$ cat config.mk
export PLATFORM = asap7
export DESIGN_NAME = id_mod3_detector
export DESIGN_NICKNAME = d
export VERILOG_FILES = /design/src/rtl/id_mod3_pkg.sv /design/src/rtl/sat_counter.sv /design/src/rtl/id_mod3_detector.sv
export SDC_FILE = /design/constraint.sdc
export NUM_CORES = 1
export LEC_CHECK = 0
export BUFFER_PORTS_ARGS = -buffer_cell BUFx3_ASAP7_75t_R
export CORE_UTILIZATION = 40
export CORNER = TC
export DETAILED_ROUTE_END_ITERATION = 8
export PLACE_DENSITY_LB_ADDON = 0.2
export SLEW_MARGIN = 20
export SYNTH_ARGS = -nofsm -noshare
export SYNTH_HDL_FRONTEND = slang
export SYNTH_SLANG_ARGS = --single-unit
$ cat constraint.sdc
# times in ps, capacitances in fF
create_clock -name iClk -period 350 [get_ports iClk]
set_input_delay 35 -clock iClk [delete_from_list [all_inputs] [get_ports iClk]]
set_output_delay 35 -clock iClk [all_outputs]
set_load 2 [all_outputs]
$ cat src/rtl/id_mod3_pkg.sv
// Shared constants for the ID-mod-3 sequence detector: pattern digits,
// state width and matched-prefix state encodings.
package id_mod3_pkg;

  localparam int STATE_W = 3;

  typedef enum logic [STATE_W-1:0] {
    S0 = 3'd0,
    S1 = 3'd1,
    S2 = 3'd2,
    S3 = 3'd3,
    S4 = 3'd4,
    S5 = 3'd5,
    S6 = 3'd6,
    S7 = 3'd7
  } state_t;

  // Pattern P = 2,1,2,1,2,0,1,0; P<n> is the digit expected in state S<n>
  localparam logic [1:0] P0 = 2'd2;
  localparam logic [1:0] P1 = 2'd1;
  localparam logic [1:0] P2 = 2'd2;
  localparam logic [1:0] P3 = 2'd1;
  localparam logic [1:0] P4 = 2'd2;
  localparam logic [1:0] P5 = 2'd0;
  localparam logic [1:0] P6 = 2'd1;
  localparam logic [1:0] P7 = 2'd0;

  localparam logic [1:0] DIG_BAD = 2'd3;

endpackage

$ cat src/rtl/sat_counter.sv
// Saturating up-counter with synchronous clear and async active-low reset.
module sat_counter #(
  parameter int W = 4
) (
  input  logic         clk,
  input  logic         rst_n,
  input  logic         inc,
  input  logic         clr,
  output logic [W-1:0] cnt
);

  // Count register: clear wins, then increment unless already at all-ones
  always_ff @(posedge clk or negedge rst_n) begin
    if (!rst_n) begin
      cnt <= {W{1'b0}};
    end else if (clr) begin
      cnt <= {W{1'b0}};
    end else if (inc && (cnt != {W{1'b1}})) begin
      cnt <= cnt + {{(W-1){1'b0}}, 1'b1};
    end else begin
      cnt <= cnt;
    end
  end

endmodule

$ cat src/rtl/id_mod3_detector.sv
// Detects the overlapping digit pattern 2,1,2,1,2,0,1,0 in a stream of
// valid-qualified ID-mod-3 digits; flags illegal digit 3 and counts matches.
module id_mod3_detector
  import id_mod3_pkg::*;
#(
  parameter int CNT_W = 4
) (
  input  logic             iClk,
  input  logic             iRst,
  input  logic             iValid,
  input  logic [1:0]       iDigit,
  input  logic             iClr,
  output logic             oDetect,
  output logic             oBadDigit,
  output logic [CNT_W-1:0] oMatchCnt,
  output logic [2:0]       oState
);

  state_t state_r;
  state_t nxt_state_s;
  logic   nxt_detect_s;
  logic   nxt_bad_s;
  logic   detect_r;
  logic   bad_r;
  logic   cnt_inc_s;

  // Next-state decode; fallbacks keep the longest prefix still matching
  always_comb begin
    nxt_state_s  = S0;
    nxt_detect_s = 1'b0;
    nxt_bad_s    = 1'b0;
    if (iDigit == DIG_BAD) begin
      nxt_state_s = S0;
      nxt_bad_s   = 1'b1;
    end else begin
      case (state_r)
        S0: begin
          if (iDigit == P0) nxt_state_s = S1;
          else              nxt_state_s = S0;
        end
        S1: begin
          if      (iDigit == P1)   nxt_state_s = S2;
          else if (iDigit == 2'd2) nxt_state_s = S1;
          else                     nxt_state_s = S0;
        end
        S2: begin
          if (iDigit == P2) nxt_state_s = S3;
          else              nxt_state_s = S0;
        end
        S3: begin
          if      (iDigit == P3)   nxt_state_s = S4;
          else if (iDigit == 2'd2) nxt_state_s = S1;
          else                     nxt_state_s = S0;
        end
        S4: begin
          if (iDigit == P4) nxt_state_s = S5;
          else              nxt_state_s = S0;
        end
        S5: begin
          if      (iDigit == P5)   nxt_state_s = S6;
          else if (iDigit == 2'd1) nxt_state_s = S4;
          else if (iDigit == 2'd2) nxt_state_s = S1;
          else                     nxt_state_s = S0;
        end
        S6: begin
          if      (iDigit == P6)   nxt_state_s = S7;
          else if (iDigit == 2'd2) nxt_state_s = S1;
          else                     nxt_state_s = S0;
        end
        S7: begin
          if (iDigit == P7) begin
            nxt_state_s  = S0;
            nxt_detect_s = 1'b1;
          end else if (iDigit == 2'd2) begin
            nxt_state_s = S1;
          end else begin
            nxt_state_s = S0;
          end
        end
        default: nxt_state_s = S0;
      endcase
    end
  end

  // State and one-cycle pulses; clear overrides any accepted digit
  always_ff @(posedge iClk or negedge iRst) begin
    if (!iRst) begin
      state_r  <= S0;
      detect_r <= 1'b0;
      bad_r    <= 1'b0;
    end else if (iClr) begin
      state_r  <= S0;
      detect_r <= 1'b0;
      bad_r    <= 1'b0;
    end else if (iValid) begin
      state_r  <= nxt_state_s;
      detect_r <= nxt_detect_s;
      bad_r    <= nxt_bad_s;
    end else begin
      state_r  <= state_r;
      detect_r <= 1'b0;
      bad_r    <= 1'b0;
    end
  end

  assign cnt_inc_s = iValid & nxt_detect_s & ~iClr;

  sat_counter #(
    .W(CNT_W)
  ) u_match_cnt (
    .clk   (iClk),
    .rst_n (iRst),
    .inc   (cnt_inc_s),
    .clr   (iClr),
    .cnt   (oMatchCnt)
  );

  assign oDetect   = detect_r;
  assign oBadDigit = bad_r;
  assign oState    = state_r;

endmodule

==> run_results.csv, run 1 <==
group,metric,value,unit
yosys,synth.largest_area_cell,"DFFASRHQNx1",
power_and_ir_drop,p_leak,7.839,nW
worst_setup_path,path_cells,"OR3x1 > OR5x1 > OR4x1 > AOI21x1",
yosys,yosysMostFrequentCell,"INVx1",
worst_setup_path,cp_slowest_cell,"DFFASRHQNx1",
power_and_ir_drop,vdd_ir_drop_max,0.001540,V
route,wl_per_cell,1.280,um
route,drc,0,
sta,finalHoldViolations,0,
route,dr_total_vias,652,
yosys,seq_area_frac_synth,42.86,%
finish,areaGrowthSynthToFinish,33.15,%
clocking,postCtsSetupBuffers,0,
die,die_area,41.74,um2
route,wl_m4,13,um
sta,finalMaxSlewViolations,0,
global_routing,grt_first_pass_wirelength,249,um
clocking,cts.clk_slew.worst_paths,19,ps
sta,maxSlewHeadroom,78.91,%
sta,setup_viol,0,
finish,fin_nets,93,
worst_setup_path,cp_data_required_time,371,ps
route,drt-vias-per-instance,5.525,
die,pin_count,15,
yosys,syn_inst,61,
die,die_x,6.461,um
sta,whs,1.916,ps
global_routing,grt_pass1_vias,620,
die,coreArea,19.13,um2
run_status,status,"finished, final reports clean",
power_and_ir_drop,p_total,0.04783,mW
yosys,synthDistinctLibCells,21,
place,portBuffers,14,
global_routing,overflow,0,
yosys,yosys-top-cells-count,"INVx1 (15), DFFASRHQNx1 (9), AND3x1 (4)",
global_routing,grt_start_max_net_pins,10,
sta,fmax,3811,MHz
finish,fin_area,10.60,um2
finish,fillers,111,
yosys,synth_top_area_share,42.86,%
job,maxCapViolCount,0,
finish,multi_input_area,3.616,um2
route,wl_m3,71,um
worst_setup_path,timing_worst_setup_path_type,"flop to flop",
route,drtAntennaViolNets,0,
yosys,ys_ff_latch,9,
die,initial_core_util,41.62,%
worst_setup_path,crit_path_start_kind,"flop",
yosys,synth_warnings,1,
yosys,syn_area,7.961,um2
die,rows,16,
sta,fin_setup_tns,0,ps
finish,layout.area.seq,3.412,um2
global_routing,grt_usage,4.676,%
worst_setup_path,cp-end-kind,"flop",
route,routed_wl,151,um
clocking,cts_tree,"done",
sta,min_period,262.4,ps
place,dpl.hpwl,117.5,um
route,m2Wirelength,53,um
die,die_h,6.461,um
finish,drive_above_1_share,32.56,%
sta,rsz0062_at_grt,"false",
clocking,htreeDepth,1,
power_and_ir_drop,p_per_area,4512,nW/um2
yosys,synth_flop_cell,"DFFASRHQNx1",
sta,fin_worst_skew,2.402,ps
yosys,synth.avg_cell_area,0.1305,um2
route,drt_pre_antenna_iters,2,
sta,worst_pin_slew,67.48,ps
clocking,cts_buffer_depth,2,
route,drt_iter0_drc,14,
finish,fin_util,55.41,%
worst_setup_path,worst_ep_arrival_time,283,ps
clocking,clock_sinks,9,
worst_setup_path,crit_fanout,7,
yosys,async_reset_ff_share,100.0,%
clocking,numCtsBuffers,3,
clocking,clk_latency,39,ps
finish,n_antenna_cell,0,
place,finalWeightedCongestion,0.4694,
clocking,root_buffer,"BUFx2",
yosys,synth.area.top_cells,"DFFASRHQNx1 (43%), INVx1 (8.2%), AND3x1 (4.4%), AND5x1 (4.4%), OA211x2 (4.4%)",
sta,fin_crit_sh,74.96,%
place,post_dp_cell_area,10.24,um2
worst_setup_path,max_stage_delay,78,ps
hold_path,min_path_type,"primary input to asynchronous set/reset pin",
worst_setup_path,worstRegToRegCells,4,
[where the power goes]
group / switching (mW) / internal (mW)
combinational: 0.00447 / 0.00297
clock: 0.0110 / 0.0115
sequential: 0.000476 / 0.0174
total: 0.0159 / 0.0319
[layout make-up]
cell class | count | area share, %
tie cells | 9 | 3.714
inverters | 15 | 6.190
well taps | 32 | 8.803
clock buffers | 4 | 2.751
repair buffers | 15 | 12.24
multi-input cells | 34 | 34.11
flip-flops and latches | 9 | 32.19
[cells by family (layout without fill, tap and decap cells)]
logic type	after synthesis	after routing	share of synthesized area (%)
and+or+nand+nor	20	20	25.82
xor gates and xnor gates	1	1	2.015
DFF	9	9	42.86
AOI/OAI and AO/OA	13	13	17.58
other	1	9	0.5495
buffers and inverters	17	34	11.17
[placed cells by master, fill, tap and decap left out, types with 3 or more instances in the layout]
| cell | Yosys | layout |
|---|---|---|
| DFFASRHQNx1 | 9 | 9 |
| OA211x2 | 3 | 3 |
| INVx1 | 15 | 15 |
| TIEHIx1 | 1 | 9 |
| BUFx2 | 0 | 5 |
| OR4x1 | 3 | 3 |
| OAI21x1 | 3 | 3 |
| AND5x1 | 3 | 3 |
| AO21x1 | 3 | 3 |
| AND3x1 | 4 | 4 |
| BUFx3 | 1 | 14 |
[registers in the layout (all words and copies together) (netlist names)]
signal / cells
oBadDigit: 1
oDetect: 1
oState: 3
u_match_cnt.cnt: 4
[worst paths after layout]
check / start / slack [ps] / end
worst max register to register: oState[2]$_DFFE_PN0P_ / 88 / u_match_cnt.cnt[3]$_DFFE_PN0P_
min in group iClk: iClr / 7 / u_match_cnt.cnt[3]$_DFFE_PN0P_
max in group asynchronous: iRst / 333 / u_match_cnt.cnt[2]$_DFFE_PN0P_
worst min register to register: u_match_cnt.cnt[3]$_DFFE_PN0P_ / 63 / u_match_cnt.cnt[3]$_DFFE_PN0P_
worst max-delay path: oState[2]$_DFFE_PN0P_ / 88 / u_match_cnt.cnt[3]$_DFFE_PN0P_
worst min-delay path: iRst / 2 / oState[0]$_DFFE_PN0P_
[metal layers]
layer	global-route usage, %	part of all wire, %
M7	0	0
M6	0	0
M5	3.074	7.9
M4	1.800	8.6
M3	8.806	47
M2	9.489	35
[worst max-delay path: cells and delay by family, from the launching register on]
family / cells / cell delay (ps)
AO/OA/AOI/OAI: 1 / 13
flip-flops: 1 / 78
AND/OR/NAND/NOR: 3 / 152
[timing repair]
item | in CTS | in global routing
endpoints found under the hold margin | 9 | 0
setup endpoints to repair | 0 | 0
hold buffers | 1 | 0
gates resized for setup | 0 | 0
[per-stage QoR]
| stage | setup slack (ps) | cells |
|---|---|---|
| final | 87.63 | 118 |
| after global routing | 82.53 | 118 |
| after CTS | 88.32 | 118 |
| after detailed placement | 88.16 | 113 |
| after global placement | 90.17 | 113 |
| after floorplan | 96.75 | 69 |
(Power assumes the default switching activity.)
==> inputs of run 2 (changes only) <==
Clock period 350 ps to 231 ps, I/O delays scaled along.
==> run 2 against run 1 <==
Sequential power rose by 51%. Clock skew up 0.32 ps. Power rose by 52%. Maximum frequency is 14% higher. Largest power group unchanged.
==> run_results.csv, run 2 (synthesized netlist as in run 1, its figures left out) <==
group,metric,value,unit
run_status,status,"finished, final reports clean",
worst_setup_path,worst_ep_arrival_time,262,ps
clocking,postCtsSetupBuffers,0,
route,drtAntennaViolNets,0,
route,wl_m3,70,um
job,maxCapViolCount,0,
route,routed_wl,148,um
global_routing,grt_first_pass_wirelength,255,um
finish,layout_common_cells,"BUFx3 (20), INVx1 (15), DFFASRHQNx1 (9), TIEHIx1 (9), BUFx2 (7)",
place,portBuffers,14,
place,dpl.hpwl,121.7,um
finish,largest_register_ffs,4,
power_and_ir_drop,vdd_ir_drop_max,0.002216,V
clocking,cts_resized,0,
die,die_area,41.74,um2
worst_setup_path,timing_worst_setup_path_type,"flop to flop",
hold_path,min_path_type,"primary input to flop",
finish,top_register,"u_match_cnt.cnt",
die,coreArea,19.13,um2
die,die_x,6.461,um
finish,layout.area.seq,3.412,um2
clocking,root_buffer,"BUFx2",
route,drc,0,
clocking,htreeDepth,1,
finish,multi_input_area,3.616,um2
global_routing,grt_usage,4.940,%
sta,setup_viol,0,
sta,finalHoldViolations,0,
route,m2Wirelength,50,um
sta,min_period,230.3,ps
route,wl_m4,15,um
place,place_inst,119,
place,post_dp_cell_area,10.76,um2
finish,final_common_cell,"BUFx3",
route,drt-vias-per-instance,5.389,
place,place_ws,-1.843,ps
sta,setup_slack,0.6881,ps
finish,drive_above_1_share,38.30,%
die,initial_core_util,41.62,%
hold_path,min_to,"oBadDigit$_DFF_PN0_",
clocking,clk_latency,38,ps
power_and_ir_drop,p_per_area,6432,nW/um2
die,die_h,6.461,um
sta,worst_pin_slew,68.69,ps
worst_setup_path,crit_fanout,7,
hold_path,hold_depth,2,
global_routing,overflow,0,
global_routing,grt_start_max_net_pins,10,
clocking,numCtsBuffers,3,
route,wl_per_cell,1.175,um
clocking,cts.clk_slew.worst_paths,18,ps
die,rows,16,
hold_path,min_from,"iValid",
route,drt_iter0_drc,20,
finish,fillers,119,
clocking,cts_buffer_depth,2,
global_routing,grt_pass1_vias,618,
finish,fin_area,11.27,um2
sta,finalMaxSlewViolations,0,
power_and_ir_drop,p_leak,9.052,nW
worst_setup_path,cp_data_required_time,263,ps
sta,rsz0062_at_grt,"true",
clocking,clock_sinks,9,
finish,n_antenna_cell,0,
sta,fmax,4342,MHz
finish,fin_nets,101,
sta,fin_worst_skew,2.720,ps
sta,maxSlewHeadroom,78.53,%
worst_setup_path,rr_startpoint,"oState[1]$_DFFE_PN0P_",
finish,fin_cells,126,
route,drt_pre_antenna_iters,2,
worst_setup_path,reg2reg_slack,0.7,ps
worst_setup_path,worstRegToRegCells,4,
die,pin_count,15,
finish,areaGrowthSynthToFinish,41.57,%
clocking,cts_tree,"done",
sta,fin_crit_sh,99.70,%
worst_setup_path,crit_path_start_kind,"flop",
route,dr_total_vias,679,
worst_setup_path,cp-end-kind,"flop",
worst_setup_path,rr_endpoint,"u_match_cnt.cnt[0]$_DFFE_PN0P_",
place,finalWeightedCongestion,0.4676,
## run 2: cell types whose count changed in the layout (fill, tap and decap cells not counted)
| cell | previous run | this run |
|---|---|---|
| BUFx3 | 14 | 20 |
| BUFx2 | 5 | 7 |
## run 2: cell type report
type | count | share of cell area [%]
Multi-Input combinational cell | 34 | 32.08
Sequential cell | 9 | 30.27
Timing Repair Buffer | 23 | 17.46
Tap cell | 32 | 8.279
Inverter | 15 | 5.821
Tie cell | 9 | 3.493
Clock buffer | 4 | 2.587
## run 2: timing repair
action	CTS	global route
hold buffers	3	0
hold endpoints to repair	11	0
setup endpoints to repair	1	3
cloned	0	0
pin swaps	0	0
## run 2: worst max path at each step
stage,slack (ps),end,startpoint
global placement,2,u_match_cnt.cnt[2]$_DFFE_PN0P_,oState[2]$_DFFE_PN0P_
detailed placement,-2,u_match_cnt.cnt[2]$_DFFE_PN0P_,oState[1]$_DFFE_PN0P_
CTS,-0.2,u_match_cnt.cnt[0]$_DFFE_PN0P_,oState[1]$_DFFE_PN0P_
finish,0.7,u_match_cnt.cnt[0]$_DFFE_PN0P_,oState[1]$_DFFE_PN0P_
global route,-4,u_match_cnt.cnt[0]$_DFFE_PN0P_,oState[1]$_DFFE_PN0P_
floorplan,-15,u_match_cnt.cnt[2]$_DFFE_PN0P_,oState[2]$_DFFE_PN0P_
## run 2: routing by layer
layer	up-vias	share of wire, %	track usage, %
M2	345	34	9.406
M6	0	0	0
M7	-	0	0
M3	52	47	9.112
M1	269	-	-
M4	13	10	2.500
M5	0	7.4	3.586
## run 2: stage by stage
step | total power, mW | hold slack, ps | util (%) | setup TNS, ps
2_1_floorplan | 0.03290 | 1.937 | - | -37.57
3_3_place_gp | 0.03963 | 20.02 | 56.25 | 0
3_5_place_dp | 0.03963 | 20.20 | 56.25 | -3.503
4_1_cts | 0.07348 | 4.022 | 58.92 | -0.1594
5_1_grt | 0.07624 | 2.599 | 58.92 | -10.51
6_report | 0.07249 | 5.228 | 58.92 | 0
## run 2: critical path, cell delays in order, from the launching register on
cell and delay, ps:
DFFASRHQNx1 62, OR3x1 30, OR5x1 61, OR3x1 35
OA211x2 35
## run 2: report_power, final
| part | switching, mW | internal, mW |
|---|---|---|
| combinational | 0.00730 | 0.00569 |
| sequential | 0.000447 | 0.0264 |
| clock | 0.0152 | 0.0175 |
| total | 0.0230 | 0.0495 |
==> inputs of run 3 (changes only) <==
Settings changed: SETUP_SLACK_MARGIN set to 20.0.
==> run 3 against run 2 <==
The run now ends with negative setup slack unresolved. Design area grew 0.91%. Sequential cell count unchanged. Die area stayed put. Critical endpoint is now u_match_cnt.cnt[3]$_DFFE_PN0P_. Worst hold slack got worse by 0.79 ps. First-iteration DRC count rose by 75%. Critical path depth did not move. Core utilization increased by 0.53 points. Global-route usage grew 0.051 points. Highest routed layer unchanged.
==> run_results.csv, run 3 (synthesized netlist as in run 1, its figures left out) <==
group,metric,value,unit
finish,fin_nets,102,
global_routing,grt_use_m3,8.959,%
route,drt_pre_antenna_iters,2,
power_and_ir_drop,p_per_area,6501,nW/um2
clocking,clock_sinks,9,
power_and_ir_drop,p_leak,9.230,nW
worst_setup_path,reg2reg_slack,-0.3,ps
global_routing,grt_first_pass_wirelength,257,um
worst_setup_path,worstRegToRegCells,4,
sta,fmax,4323,MHz
finish,final_common_cell,"BUFx3",
global_routing,grt_usage,4.990,%
clocking,root_buffer,"BUFx2",
place,finalWeightedCongestion,0.4762,
worst_setup_path,crit_fanout,7,
worst_setup_path,crit_path_start_kind,"flop",
die,rows,16,
sta,fin_worst_skew,2.326,ps
worst_setup_path,rr_startpoint,"oState[1]$_DFFE_PN0P_",
global_routing,grt_pass1_vias,624,
finish,drive_above_1_share,40.00,%
worst_setup_path,crit_start,"oState[1]$_DFFE_PN0P_",
sta,fin_crit_sh,100.1,%
sta,finalHoldViolations,0,
route,drc,0,
place,place_ws,-1.162,ps
global_routing,overflow,0,
clocking,numCtsBuffers,3,
die,die_area,41.74,um2
finish,layout_common_cells,"BUFx3 (21), INVx1 (14), DFFASRHQNx1 (9), TIEHIx1 (9), BUFx2 (7)",
worst_setup_path,crit_buf_inv,0,
die,pin_count,15,
power_and_ir_drop,vdd_ir_drop_max,0.002147,V
sta,maxSlewHeadroom,78.03,%
clocking,cts_buffer_depth,2,
worst_setup_path,cp-end-kind,"flop",
worst_setup_path,crit_cells,4,
route,routed_wl,157,um
finish,areaGrowthSynthToFinish,42.85,%
sta,finalMaxSlewViolations,0,
worst_setup_path,path_cells,"OR3x1 > OR5x1 > OR4x1 > AOI21x1",
job,maxCapViolCount,0,
die,coreArea,19.13,um2
route,drt-vias-per-instance,5.402,
run_status,violations,"negative setup slack",
finish,fillers,116,
global_routing,busiest_layer,"M2",
worst_setup_path,rr_endpoint,"u_match_cnt.cnt[3]$_DFFE_PN0P_",
place,portBuffers,14,
worst_setup_path,worst_ep_arrival_time,252,ps
worst_setup_path,cp_slowest_cell,"DFFASRHQNx1",
run_status,status,"complete, but fails checks",
route,wl_per_cell,1.236,um
sta,setup_viol,1,
die,die_h,6.461,um
sta,worst_pin_slew,70.31,ps
die,initial_core_util,41.62,%
die,die_x,6.461,um
worst_setup_path,cp_data_required_time,251,ps
worst_setup_path,crit_end,"u_match_cnt.cnt[3]$_DFFE_PN0P_",
sta,setup_slack,-0.3398,ps
finish,largest_register_ffs,4,
worst_setup_path,max_stage_delay,62,ps
finish,n_antenna_cell,0,
finish,fin_util,59.45,%
clocking,htreeDepth,1,
sta,min_period,231.3,ps
route,dr_total_vias,686,
global_routing,grt_use_m2,9.845,%
clocking,clk_latency,38,ps
clocking,cts.clk_slew.worst_paths,18,ps
global_routing,grt_start_max_net_pins,10,
place,dpl.hpwl,122.6,um
clocking,cts_tree,"done",
worst_setup_path,crit_family,"simple AND/OR/NAND/NOR gates",
route,drt_iter0_drc,35,
finish,top_register,"u_match_cnt.cnt",
hold_path,min_path_type,"primary input to flop",
sta,rsz0062_at_grt,"true",
route,drtAntennaViolNets,0,
worst_setup_path,timing_worst_setup_path_type,"flop to flop",
global_routing,grtUsagem4,2.100,%
run 3: report_power, final:
part	leakage [nW]	switching, mW	total, mW	internal (mW)
logic	7.68	0.00758	0.0137	0.00610
registers	1.28	0.000431	0.0268	0.0263
clock network	0.273	0.0160	0.0335	0.0175
total	9.23	0.0240	0.0739	0.0499
run 3: area by class of cell:
cell class / count / area, um2 / area share [%]
inverter: 15 / 0.6707 / 5.897
clock buffer: 4 / 0.2916 / 2.564
tap: 32 / 0.9331 / 8.205
tie: 9 / 0.3937 / 3.462
multi-input combinational: 34 / 3.616 / 31.79
sequential: 9 / 3.412 / 30.00
timing repair buffer: 24 / 2.056 / 18.08
run 3: worst register-to-register path, delay by kind of cell, from the launching register on:
| family | cells | stage delay, ps |
|---|---|---|
| DFF | 1 | 62 |
| and+or+nand+nor | 3 | 138 |
| AOI/OAI and AO/OA | 1 | 13 |
run 3: stage by stage:
stage | cells | cell area [um2] | total power, mW | hold WS (ps) | setup TNS, ps
global placement | 119 | 10.76 | 0.03961 | 20.04 | 0
CTS | 126 | 11.27 | 0.07368 | 3.836 | 0
global route | 127 | 11.37 | 0.07698 | 2.842 | -15.01
finish | 127 | 11.37 | 0.07393 | 4.436 | -0.3398
detailed placement | 119 | 10.76 | 0.03962 | 20.72 | -1.467
floorplan | 69 | 8.311 | 0.03290 | 1.937 | -37.57
run 3: how the worst min path moves through the flow:
stage	startpoint	to	slack, ps	cells after the start
final	iValid	oBadDigit$_DFF_PN0_	4	2
after global routing	iValid	oBadDigit$_DFF_PN0_	3	2
after CTS	iValid	oBadDigit$_DFF_PN0_	4	2
after detailed placement	iRst	oBadDigit$_DFF_PN0_	21	1
after global placement	iRst	oBadDigit$_DFF_PN0_	20	1
after floorplan	iRst	oBadDigit$_DFF_PN0_	2	0
run 3: metal layers:
metal,wire length [um],vias to the layer above,share of wire (%)
M2,53,349,34
M1,-,271,-
M7,0,-,0
M5,11,0,7.0
M3,75,53,48
M4,16,13,10
M6,0,0,0
run 3: repair_timing:
item | 4_1_cts | 5_1_grt
pin swaps | 7 | 1
gates resized for setup | 0 | 1
endpoints found under the hold margin | 11 | 0
hold buffers | 3 | 0
setup endpoints to repair | 6 | 6
setup buffers | 0 | 1
